==> src/rtl/blink_pkg.sv <==
// blink_pkg: definitions shared by event_blinker and its tick generator.
//  - blink_state_e : 2-bit FSM encoding (ST_IDLE / ST_ON / ST_GAP)
//  - params_valid  : range check applied to the blinker parameters at elaboration
//  - max_int       : helper used to size the phase counter
package blink_pkg;

  typedef enum logic [1:0] {
    ST_IDLE = 2'd0,
    ST_ON   = 2'd1,
    ST_GAP  = 2'd2
  } blink_state_e;

  localparam int MIN_TICK_DIV  = 2;
  localparam int MIN_ON_TICKS  = 1;
  localparam int MIN_GAP_TICKS = 1;
  localparam int MIN_PEND_W    = 1;

  function automatic bit params_valid(input int tick_div, input int on_ticks,
                                      input int gap_ticks, input int pend_w);
    return (tick_div >= MIN_TICK_DIV) && (on_ticks >= MIN_ON_TICKS) &&
           (gap_ticks >= MIN_GAP_TICKS) && (pend_w >= MIN_PEND_W);
  endfunction

  function automatic int max_int(input int a, input int b);
    return (a > b) ? a : b;
  endfunction

endpackage

==> src/rtl/tick_gen.sv <==
// tick_gen: free-running 0..TICK_DIV-1 counter with a synchronous restart.
// Ports:
//  sysclk  in  system clock (rising edge)
//  reset_n in  asynchronous active-low reset
//  restart in  forces the counter to 0 on the next edge
//  tick    out high in the last cycle of each TICK_DIV-cycle period
module tick_gen
  import blink_pkg::*;
#(
  parameter int TICK_DIV = 20
) (
  input  logic sysclk,
  input  logic reset_n,
  input  logic restart,
  output logic tick
);

  localparam int            CW       = $clog2(TICK_DIV);
  localparam logic [CW-1:0] CNT_LAST = CW'(TICK_DIV - 1);

  logic [CW-1:0] cnt_d;
  logic [CW-1:0] cnt_q;

  // Next count: restart wins, otherwise wrap at the end of the period.
  always_comb begin
    cnt_d = cnt_q;
    if (restart) begin
      cnt_d = '0;
    end else if (cnt_q == CNT_LAST) begin
      cnt_d = '0;
    end else begin
      cnt_d = cnt_q + CW'(1'b1);
    end
  end

  // Counter register.
  always_ff @(posedge sysclk or negedge reset_n) begin
    if (!reset_n) begin
      cnt_q <= '0;
    end else begin
      cnt_q <= cnt_d;
    end
  end

  assign tick = (cnt_q == CNT_LAST);

endmodule

==> src/rtl/event_blinker.sv <==
// event_blinker: turns single-cycle event pulses into visible LED blinks.
// Every accepted event produces one blink of ON_TICKS ticks lit followed by
// GAP_TICKS ticks dark; events arriving while busy are queued in a saturating
// pending counter.
// Ports:
//  sysclk   in  system clock (rising edge)
//  reset_n  in  asynchronous active-low reset
//  event_in in  single-cycle event pulse ("event" is a reserved word in SV)
//  clear    in  synchronous flush: abort blink, drop the queue
//  led      out blink output (registered)
//  busy     out high while not idle (registered)
//  pending  out queued events not yet started (registered)
//  overflow out one-cycle pulse when an event was dropped (registered)
module event_blinker
  import blink_pkg::*;
#(
  parameter int TICK_DIV  = 20,
  parameter int ON_TICKS  = 4,
  parameter int GAP_TICKS = 2,
  parameter int PEND_W    = 3
) (
  input  logic              sysclk,
  input  logic              reset_n,
  input  logic              event_in,
  input  logic              clear,
  output logic              led,
  output logic              busy,
  output logic [PEND_W-1:0] pending,
  output logic              overflow
);

  if (!params_valid(TICK_DIV, ON_TICKS, GAP_TICKS, PEND_W)) begin : g_bad_params
    $error("event_blinker: parameter out of range");
  end

  localparam int                PH_MAX   = max_int(ON_TICKS, GAP_TICKS);
  localparam int                PH_W     = $clog2(PH_MAX + 1);
  localparam logic [PH_W-1:0]   ON_LAST  = PH_W'(ON_TICKS - 1);
  localparam logic [PH_W-1:0]   GAP_LAST = PH_W'(GAP_TICKS - 1);
  localparam logic [PEND_W-1:0] PEND_MAX = {PEND_W{1'b1}};

  blink_state_e      state_d, state_q;
  logic [PH_W-1:0]   phase_d, phase_q;
  logic [PEND_W-1:0] pending_d, pending_q;
  logic              led_d, led_q;
  logic              busy_d, busy_q;
  logic              ovf_d, ovf_q;
  logic              tick;
  logic              restart;
  logic              phase_end;
  logic              start;
  logic              want;

  tick_gen #(
    .TICK_DIV(TICK_DIV)
  ) u_tick_gen (
    .sysclk (sysclk),
    .reset_n(reset_n),
    .restart(restart),
    .tick   (tick)
  );

  // Next-state, phase counter and pending-queue logic.
  always_comb begin
    state_d   = state_q;
    phase_d   = phase_q;
    pending_d = pending_q;
    ovf_d     = 1'b0;
    phase_end = 1'b0;
    start     = 1'b0;
    want      = event_in || (pending_q != '0);

    case (state_q)
      ST_IDLE: begin
        phase_d = '0;
        if (want) begin
          start   = 1'b1;
          state_d = ST_ON;
        end else begin
          state_d = ST_IDLE;
        end
      end
      ST_ON: begin
        if (tick && (phase_q == ON_LAST)) begin
          phase_end = 1'b1;
          phase_d   = '0;
          state_d   = ST_GAP;
        end else if (tick) begin
          phase_d = phase_q + PH_W'(1'b1);
        end else begin
          phase_d = phase_q;
        end
      end
      ST_GAP: begin
        if (tick && (phase_q == GAP_LAST)) begin
          phase_end = 1'b1;
          phase_d   = '0;
          // Back-to-back blink: go straight to ON without an IDLE cycle.
          if (want) begin
            start   = 1'b1;
            state_d = ST_ON;
          end else begin
            state_d = ST_IDLE;
          end
        end else if (tick) begin
          phase_d = phase_q + PH_W'(1'b1);
        end else begin
          phase_d = phase_q;
        end
      end
      default: begin
        state_d = ST_IDLE;
        phase_d = '0;
      end
    endcase

    // A blink start consumes one request: the queue head if there is one
    // (a same-cycle event then refills it), otherwise the event itself.
    if (start) begin
      if ((pending_q != '0) && !event_in) begin
        pending_d = pending_q - PEND_W'(1'b1);
      end else begin
        pending_d = pending_q;
      end
    end else if (event_in) begin
      if (pending_q != PEND_MAX) begin
        pending_d = pending_q + PEND_W'(1'b1);
      end else begin
        ovf_d = 1'b1;
      end
    end else begin
      pending_d = pending_q;
    end

    if (clear) begin
      state_d   = ST_IDLE;
      phase_d   = '0;
      pending_d = '0;
      ovf_d     = 1'b0;
    end else begin
      state_d = state_d;
    end

    // Holding the tick counter at 0 while idle makes the first ON phase exact.
    restart = clear || phase_end || (state_q == ST_IDLE);
    led_d   = (state_d == ST_ON);
    busy_d  = (state_d != ST_IDLE);
  end

  // State and output registers.
  always_ff @(posedge sysclk or negedge reset_n) begin
    if (!reset_n) begin
      state_q   <= ST_IDLE;
      phase_q   <= '0;
      pending_q <= '0;
      led_q     <= 1'b0;
      busy_q    <= 1'b0;
      ovf_q     <= 1'b0;
    end else begin
      state_q   <= state_d;
      phase_q   <= phase_d;
      pending_q <= pending_d;
      led_q     <= led_d;
      busy_q    <= busy_d;
      ovf_q     <= ovf_d;
    end
  end

  assign led      = led_q;
  assign busy     = busy_q;
  assign pending  = pending_q;
  assign overflow = ovf_q;

endmodule

==> config.mk <==
export PLATFORM = ihp-sg13g2
export DESIGN_NAME = event_blinker
export DESIGN_NICKNAME = d
export VERILOG_FILES = /design/src/rtl/blink_pkg.sv /design/src/rtl/tick_gen.sv /design/src/rtl/event_blinker.sv
export SDC_FILE = /design/constraint.sdc
export NUM_CORES = 1
export LEC_CHECK = 0
export BUFFER_PORTS_ARGS = -buffer_cell sg13g2_buf_2
export CELL_PAD_IN_SITES_DETAIL_PLACEMENT = 2
export CELL_PAD_IN_SITES_GLOBAL_PLACEMENT = 2
export CORE_AREA = 18 18 81 84
export DETAILED_ROUTE_END_ITERATION = 6
export DIE_AREA = 0 0 99 102
export PLACE_DENSITY_LB_ADDON = 0.1
export SLEW_MARGIN = 20
export SYNTH_ARGS = -nofsm -noshare
export SYNTH_HDL_FRONTEND = slang
export SYNTH_HIERARCHICAL = 1
export SYNTH_SLANG_ARGS = --single-unit
==> constraint.sdc <==
create_clock -name sysclk -period 2.3 [get_ports sysclk]
set_input_delay 0.115 -clock sysclk [delete_from_list [all_inputs] [get_ports sysclk]]
set_output_delay 0.115 -clock sysclk [all_outputs]
set_load 0.01 [all_outputs]
==> results of run 1 <==
report_power, final:
part           switching, mW  internal, mW
logic                 0.0225        0.0154
registers            0.00490         0.359
clock network         0.0612        0.0443
sequential cells by signal, indices dropped and copies added, names as in the netlist:
name              cells
state_q               1
pending               3
overflow              1
u_tick_gen/cnt_q      5
led                   1
busy                  1
phase_q               3
synthesized netlist by cell type (all sizes together):
library cell / count
dfrbpq: 15
nor2: 14
o21ai: 12
a21oi: 9
nand2: 8
nand2b: 6
and2: 4
nand3: 4
nor2b: 4
a21o: 3
inv: 3
xnor2: 3
a22oi: 2
mux2: 2
or2: 2
or3: 2
xor2: 2
and3: 1
buf: 1
nand4: 1
nor3: 1
nor4: 1
cell type report:
cell class	count	area, sq um	area share (%)
clock inverters	1	5.44	0.322
inverters	3	16.3	0.967
clock buffers	5	45.4	2.69
repair buffers	13	111	6.55
multi-input cells	81	777	46.0
flip-flops and latches	15	735	43.5
stage by stage:
step                      cells  total power, mW
after floorplan             100            0.390
after global placement      112            0.406
after detailed placement    112            0.407
after CTS                   118            0.512
after global routing        118            0.531
final                       118            0.507
worst max-delay path: stages (launching register included):
cell and delay (ns):
dfrbpq_1 0.24, nand2_1 0.12, nor3_1 0.26, nand2_2 0.15, o21ai_1 0.34, and2_2 0.22
mux2_1 0.16, o21ai_1 0.08
worst max path at each step:
| stage | startpoint | to | depth (start not counted) |
|---|---|---|---|
| after floorplan | u_tick_gen/cnt_q[0] | pending[0] | 7 |
| after global placement | u_tick_gen/cnt_q[0] | pending[0] | 7 |
| after detailed placement | u_tick_gen/cnt_q[0] | pending[0] | 7 |
| after CTS | u_tick_gen/cnt_q[0] | pending[0] | 7 |
| after global routing | u_tick_gen/cnt_q[0] | pending[0] | 7 |
| final | u_tick_gen/cnt_q[0] | pending[0] | 7 |
layout by cell type, fill, tap and decap left out:
master    netlist  final
or3_1           2      2
and2_2          1      1
xor2_1          2      2
dfrbpq_1       15     15
nand2_2         1      1
a21oi_1         9      9
o21ai_1        12     12
or2_2           1      1
inv_1           3      4
nor3_1          1      1
buf_2           0     14
a21o_1          3      3
buf_1           1      4
nor2b_1         4      4
nor2_1         14     14
mux2_1          2      2
nand4_1         1      1
nor4_1          1      1
or2_1           1      1
nand2b_1        6      6
nand2_1         7      7
xnor2_1         3      3
nand3_1         4      4
and2_1          3      3
and3_1          1      1
a22oi_1         2      2
metal layers:
layer	vias up	share of wire [%]	GRT usage (%)
Metal5	-	0	0
Metal4	0	0.52	0
Metal3	6	40	6.61
Metal2	353	59	13.1
Metal1	391	-	-
cell families (layout without fill, tap and decap cells):
logic type	Yosys count	after routing	synth area share, %
xor+xnor	5	5	4.73
buf+inv	4	22	1.54
mux	2	2	2.36
compound gates	26	26	16.3
simple gates	48	48	27.2
flops	15	15	47.9
==> flow_summary.toml, run 1 <==
[synth]
synth_cell_types = 25
yosys.area.top_type = "dfrbpq_1"
yosysTopAreaCellShare_pct = 47.9
postSynthNetCount = 104
ys_warn_count = 4
ys_seq_area_share_pct = 47.9
synthesis.instances = 100
post_synth.cell_area_avg_sq_um = 15.3
synth-seq-cells = 15
synth_area_sq_um = 1530
synth_area_leaders = "dfrbpq_1, o21ai_1, nor2_1"

[worst_setup_path]
critical_path_class = "register to register"
startpoint_type = "register"
reg2reg_depth = 7
r2r_slack_ns = 0.59
crit_path_end_kind = "register"
reg2reg_to = "pending[0]"
arrival_ns = 1.76
crit_fanout = 8
timing.rr.start = "u_tick_gen/cnt_q[0]"
cp.required_ns = 2.36

[placed_design]
portBuffers = 9
dp_hpwl_microns = 2230
detailed_place.area_sq_um = 1640
pre_cts_slack_ns = 0.650
gp_congestion = 0.455

[global_routing]
grt_first_pass_wirelength_microns = 5120
grt_max_degree = 9
grt_pass1_vias = 823
grt_usage_pct = 4.76
antenna_found_initial = 0
gr-total-overflow = 0

[clock_network]
cts_buffers = 5
clk_pin_slew_worst_paths_ns = 0.05
cts_buffer_depth = 2
cts-root-buf = "buf_2"
clock_latency_ns = 0.19
cts_sinks = 15
cts_tree = "done"
hold_buffers = 0
htree_num_levels = 2
cts_setup_buffers = 0
post_cts_resized = 0

[routing]
via_count = 750
vias_per_cell = 6.36
dr.pass1.iters = 2
totalWireLength_microns = 3060
wl_metal4_microns = 16
metal2Wirelength_microns = 1800
dr.first_iter.drc_count = 54
wire_per_inst_microns = 25.9
wl_metal3_microns = 1230
drt.antenna.violating_nets = 0
drc = 0

[layout]
nFillCells = 283
fin_nets = 123
syn2layout_area_growth_pct = 10.0
stdcell_area_sq_um = 1690
num_antenna_cells = 0
post-route-util_pct = 42.1
drive_gt1_share_pct = 14.4

[power_and_ir_drop]
leakage_nw = 146
ir_worst_vdd_v = 0.00232
p_per_area_nw_per_um2 = 300

[floorplanning]
num_tap_cells = 0
row_count = 17
design.die.area_sq_um = 10100
initial_core_util_pct = 38.3
fp.coreArea_sq_um = 4010
ioPinCount = 10
die_x_microns = 99
die_h_microns = 102

[sta]
skew_ns = 0.00479
slew_violations = 0
drv_fanout = 0
post-route-min-period_ns = 1.71
worst_pin_slew_ns = 0.366
max_clock_freq_ghz = 0.586
rsz0062_at_grt = "no"
hold_violations = 0
period_share_pct = 74.2
final.setup.worst_slack_ns = 0.594
setup_viol = 0
fin_tns_setup_ns = 0
timing.slew.headroom_pct = 85.4
holdWs_ns = 0.0874

[job]
maxCapViolCount = 0

[run_status]
outcome = "finished, final reports clean"

[min_path]
hold_path_class = "input pin to async pin"
No activity file was read; power rests on OpenSTA's default activity.
==> run 2: changes to the inputs <==
- CORE_AREA: 18 18 81 84 -> default
- CORE_UTILIZATION: default -> 37
- DIE_AREA: 0 0 99 102 -> default
- clock period: 2.3 -> 1.75 ns (I/O delays scaled with it)
==> flow_summary.toml, run 2 (synthesis results as in run 1) <==
[worst_setup_path]
arrival_ns = 1.59
crit_path_frequent_cell = "a21oi_1"
path_cells = "nand2_1 -> nor3_1 -> nand2_2 -> o21ai_1 -> buf_1 -> a21oi_1 -> or3_1 -> a21oi_1"
r2r_slack_ns = 0.23
critical_path.top_delay_family = "simple AND/OR/NAND/NOR gates"
timing.rr.start = "u_tick_gen/cnt_q[0]"
crit_fanout = 7
reg2reg_to = "pending[1]"
crit_path_end_kind = "register"
critical_path_class = "register to register"
slowest_delay_ns = 0.25
critPathBufInv = 1
startpoint_type = "register"
reg2reg_depth = 8
worst_path_max_delay_cell = "nor3_1"
cp.required_ns = 1.82

[power_and_ir_drop]
p_per_area_nw_per_um2 = 395
leakage_nw = 136
ir_worst_vdd_v = 0.00281
totalPowerFinal_uw = 667

[floorplanning]
fp.coreArea_sq_um = 3860
initial_core_util_pct = 39.8
row_count = 16
num_tap_cells = 0
die_h_microns = 99.4
design.die.area_sq_um = 9880
die_x_microns = 99.4
ioPinCount = 10

[routing]
dr.pass1.iters = 4
vias_per_cell = 6.27
wl_metal3_microns = 1380
totalWireLength_microns = 3110
wire_per_inst_microns = 26.4
drc = 0
dr.first_iter.drc_count = 17
wl_metal4_microns = 25
drt.antenna.violating_nets = 0
via_count = 740
metal2Wirelength_microns = 1710

[placed_design]
placedCellCount = 112
portBuffers = 9
dp_hpwl_microns = 2310
gp_congestion = 0.452

[min_path]
holdPathStages = 2
hold_end = "pending[1]"
hold_path_class = "input pin to register"
holdCritStartpoint = "clear"

[sta]
setup_viol = 0
fin_tns_setup_ns = 0
post-route-min-period_ns = 1.52
rsz0062_at_grt = "no"
timing.slew.headroom_pct = 90.0
worst_pin_slew_ns = 0.252
holdWs_ns = 0.0319
period_share_pct = 87.1
skew_ns = 0.00692
slew_violations = 0
drv_fanout = 0
hold_violations = 0
max_clock_freq_ghz = 0.656

[clock_network]
post_cts_resized = 0
clock_latency_ns = 0.19
cts_buffers = 5
cts_tree = "done"
cts-root-buf = "buf_2"
hold_buffers = 0
clk_pin_slew_worst_paths_ns = 0.05
htree_num_levels = 2
cts_buffer_depth = 2
cts_sinks = 15
cts_setup_buffers = 0

[layout]
nFillCells = 266
drive_gt1_share_pct = 14.4
num_antenna_cells = 0
syn2layout_area_growth_pct = 10.0
post-route-util_pct = 43.8
largest_reg_flops = 5
stdcell_count = 118
max_flop_register = "u_tick_gen/cnt_q"
layout_common_cells = "dfrbpq_1, nor2_1, buf_2"
layout_commonest_cell = "dfrbpq_1"
fin_nets = 123

[run_status]
outcome = "finished, final reports clean"

[global_routing]
grt_usage_pct = 5.08
antenna_found_initial = 0
grt_max_degree = 9
grt_pass1_vias = 821
grt_first_pass_wirelength_microns = 5160
gr-total-overflow = 0

[job]
maxCapViolCount = 0
## run 2: worst max-delay path by stage
stage	from	end	slack [ns]	depth (start not counted)
final	u_tick_gen/cnt_q[0]	pending[1]	0.23	8
after global routing	u_tick_gen/cnt_q[0]	pending[1]	0.11	8
after CTS	u_tick_gen/cnt_q[0]	pending[1]	0.23	8
after detailed placement	u_tick_gen/cnt_q[0]	pending[1]	0.26	8
after global placement	u_tick_gen/cnt_q[0]	pending[1]	0.34	8
after floorplan	u_tick_gen/cnt_q[0]	pending[0]	0.34	7
## run 2: worst register-to-register path, delay by kind of cell (launching register included)
| family | cells | stage delay (ns) |
|---|---|---|
| and+or+nand+nor | 4 | 0.67 |
| AOI/OAI and AO/OA | 3 | 0.31 |
| DFF | 1 | 0.24 |
| buffers and inverters | 1 | 0.18 |
## run 2: area by class of cell
type,count,area [sq um],area share [%]
Clock inverter,1,5.44,0.322
Timing Repair Buffer,13,111,6.55
Inverter,3,16.3,0.967
Multi-Input combinational cell,81,777,46.0
Clock buffer,5,45.4,2.69
Sequential cell,15,735,43.5
## run 2: routing by layer
layer / vias to the layer above / part of all wire [%] / track usage (%)
Metal5: - / 0 / 0
Metal1: 389 / - / -
Metal2: 343 / 55 / 12.9
Metal4: 0 / 0.80 / 0
Metal3: 8 / 44 / 8.05
## run 2: stage by stage
stage	instance area (sq um)	setup WS, ns
global placement	1640	0.340
global route	1690	0.105
CTS	1690	0.233
finish	1690	0.226
detailed placement	1640	0.263
floorplan	1530	0.339
## run 2: power by group
part	switching [mW]	internal, mW	total, mW
Clock	0.0803	0.0581	0.139
Combinational	0.0299	0.0199	0.0498
Sequential	0.00667	0.472	0.478
==> run 3: changes to the inputs <==
--- a/config.mk
+++ b/config.mk
@@ -6,4 +6,5 @@
 export NUM_CORES = 1
 export LEC_CHECK = 0
+export ABC_CLOCK_PERIOD_IN_PS = 1750
 export BUFFER_PORTS_ARGS = -buffer_cell sg13g2_buf_2
 export CELL_PAD_IN_SITES_DETAIL_PLACEMENT = 2
@@ -12,4 +13,5 @@
 export DETAILED_ROUTE_END_ITERATION = 6
 export PLACE_DENSITY_LB_ADDON = 0.1
+export RECOVER_POWER = 100
 export SLEW_MARGIN = 20
 export SYNTH_ARGS = -nofsm -noshare
==> constraint.sdc (replaced) <==
create_clock -name sysclk -period 1.75 [get_ports sysclk]
set_input_delay 0.175 -clock sysclk [delete_from_list [all_inputs] [get_ports sysclk]]
set_output_delay 0.175 -clock sysclk [all_outputs]
set_load 0.01 [all_outputs]
==> flow_summary.toml, run 3 (synthesis results as in run 1) <==
[global_routing]
grt_usage_pct = 5.08
grt_pass1_vias = 821
gr-total-overflow = 0
grt_max_degree = 9
grt_first_pass_wirelength_microns = 5160
antenna_found_initial = 0

[layout]
layout_common_cells = "dfrbpq_1, nor2_1, o21ai_1"
num_antenna_cells = 0
layout_commonest_cell = "dfrbpq_1"
fin_nets = 123
nFillCells = 268
largest_reg_flops = 5
post-route-util_pct = 43.4
stdcell_count = 118
drive_gt1_share_pct = 7.63
max_flop_register = "u_tick_gen/cnt_q"
syn2layout_area_growth_pct = 9.10

[clock_network]
cts_tree = "done"
post_cts_resized = 0
cts-root-buf = "buf_2"
cts_buffer_depth = 2
clk_pin_slew_worst_paths_ns = 0.05
hold_buffers = 0
cts_setup_buffers = 0
cts_sinks = 15
cts_buffers = 5
htree_num_levels = 2
clock_latency_ns = 0.19

[worst_setup_path]
reg2reg_depth = 8
critical_path_class = "register to register"
crit_fanout = 7
cp.required_ns = 1.81
startpoint_type = "register"
crit_path_frequent_cell = "a21oi_1"
slowest_delay_ns = 0.25
critical_path.top_delay_family = "simple AND/OR/NAND/NOR gates"
path_cells = "nand2_1 -> nor3_1 -> nand2_2 -> o21ai_1 -> buf_1 -> a21oi_1 -> or3_1 -> a21oi_1"
timing.rr.start = "u_tick_gen/cnt_q[0]"
crit_path_end_kind = "register"
startpoint = "u_tick_gen/cnt_q[0]"
worst_path_max_delay_cell = "nor3_1"
arrival_ns = 1.60
worst-path-stages = 8
critPathBufInv = 1

[sta]
timing.slew.headroom_pct = 89.9
post-route-min-period_ns = 1.53
slew_violations = 0
setup_viol = 0
drv_fanout = 0
final.setup.worst_slack_ns = 0.218
rsz0062_at_grt = "no"
worst_pin_slew_ns = 0.254
period_share_pct = 87.5
skew_ns = 0.00602
max_clock_freq_ghz = 0.653
fin_tns_setup_ns = 0
hold_violations = 0

[power_and_ir_drop]
leakage_nw = 137
p_int_uw = 548
clkPwrFrac_pct = 21.0
swShare_pct = 17.7
ir_worst_vdd_v = 0.00227
seq_power_share_pct = 71.9
pwr-share-comb_pct = 7.2
power_switching_uw = 118
totalPowerFinal_uw = 666
p_per_area_nw_per_um2 = 397

[placed_design]
dp_hpwl_microns = 2310
pre_cts_slack_ns = 0.263
placedCellCount = 112
gp_congestion = 0.452
portBuffers = 9

[routing]
via_count = 751
metal2Wirelength_microns = 1680
drc = 0
dr.first_iter.drc_count = 11
wl_metal4_microns = 18
wire_per_inst_microns = 26.2
totalWireLength_microns = 3090
dr.pass1.iters = 4
drt.antenna.violating_nets = 0
vias_per_cell = 6.36
wl_metal3_microns = 1400

[job]
maxCapViolCount = 0

[floorplanning]
die_x_microns = 99.4
ioPinCount = 10
num_tap_cells = 0
design.die.area_sq_um = 9880
row_count = 16
fp.coreArea_sq_um = 3860
die_h_microns = 99.4
initial_core_util_pct = 39.8

[min_path]
holdCritStartpoint = "clear"
holdPathStages = 2
hold_path_class = "input pin to register"

[run_status]
outcome = "finished, final reports clean"
==> run 3: changes by cell type in the layout (fill, tap and decap cells not counted) <==
cell,delta
buf_1,+7
and2_2,-1
and2_1,+1
buf_2,-7
==> run 3: worst paths after layout <==
| check | slack, ns | endpoint |
|---|---|---|
| min in group asynchronous | 0.34 | led |
| worst max register to register | 0.22 | pending[1] |
| worst min-delay path | 0.12 | pending[1] |
| worst min register to register | 0.33 | u_tick_gen/cnt_q[0] |
| max in group asynchronous | 1.11 | busy |
| worst max-delay path | 0.22 | pending[1] |
==> run 3: power by group through the flow <==
stage               registers [mW]  logic, mW  clock network (mW)
global placement             0.485     0.0491                   0
floorplan                    0.485     0.0273                   0
global route                 0.478     0.0551               0.160
CTS                          0.478     0.0507               0.144
detailed placement           0.485     0.0502                   0
finish                       0.478     0.0478               0.140
==> run 3: final cells by class <==
cell class / instances / area [sq um] / share of cell area, %
Clock buffer: 5 / 45.4 / 2.71
Clock inverter: 1 / 5.44 / 0.325
Inverter: 3 / 16.3 / 0.975
Multi-Input combinational cell: 81 / 775 / 46.3
Sequential cell: 15 / 735 / 43.9
Timing Repair Buffer: 13 / 98.0 / 5.85
==> run 3: per-stage QoR <==
step	hold slack [ns]	cell area, sq um
finish	0.122	1670
global route	0.0966	1670
CTS	0.112	1690
detailed placement	0.313	1640
global placement	0.293	1640
floorplan	0.272	1530
==> run 3: metal layers <==
layer	global-route usage, %	vias up	share of wire, %
Metal5	0	-	0
Metal1	-	391	-
Metal2	12.9	354	54
Metal4	0	0	0.58
Metal3	8.05	6	45
==> run 3: worst register-to-register path, delay by kind of cell (launching register included) <==
kind / cells / stage delay, ns
and+or+nand+nor: 4 / 0.67
buffers and inverters: 1 / 0.18
AOI/OAI and AO/OA: 3 / 0.31
DFF: 1 / 0.24
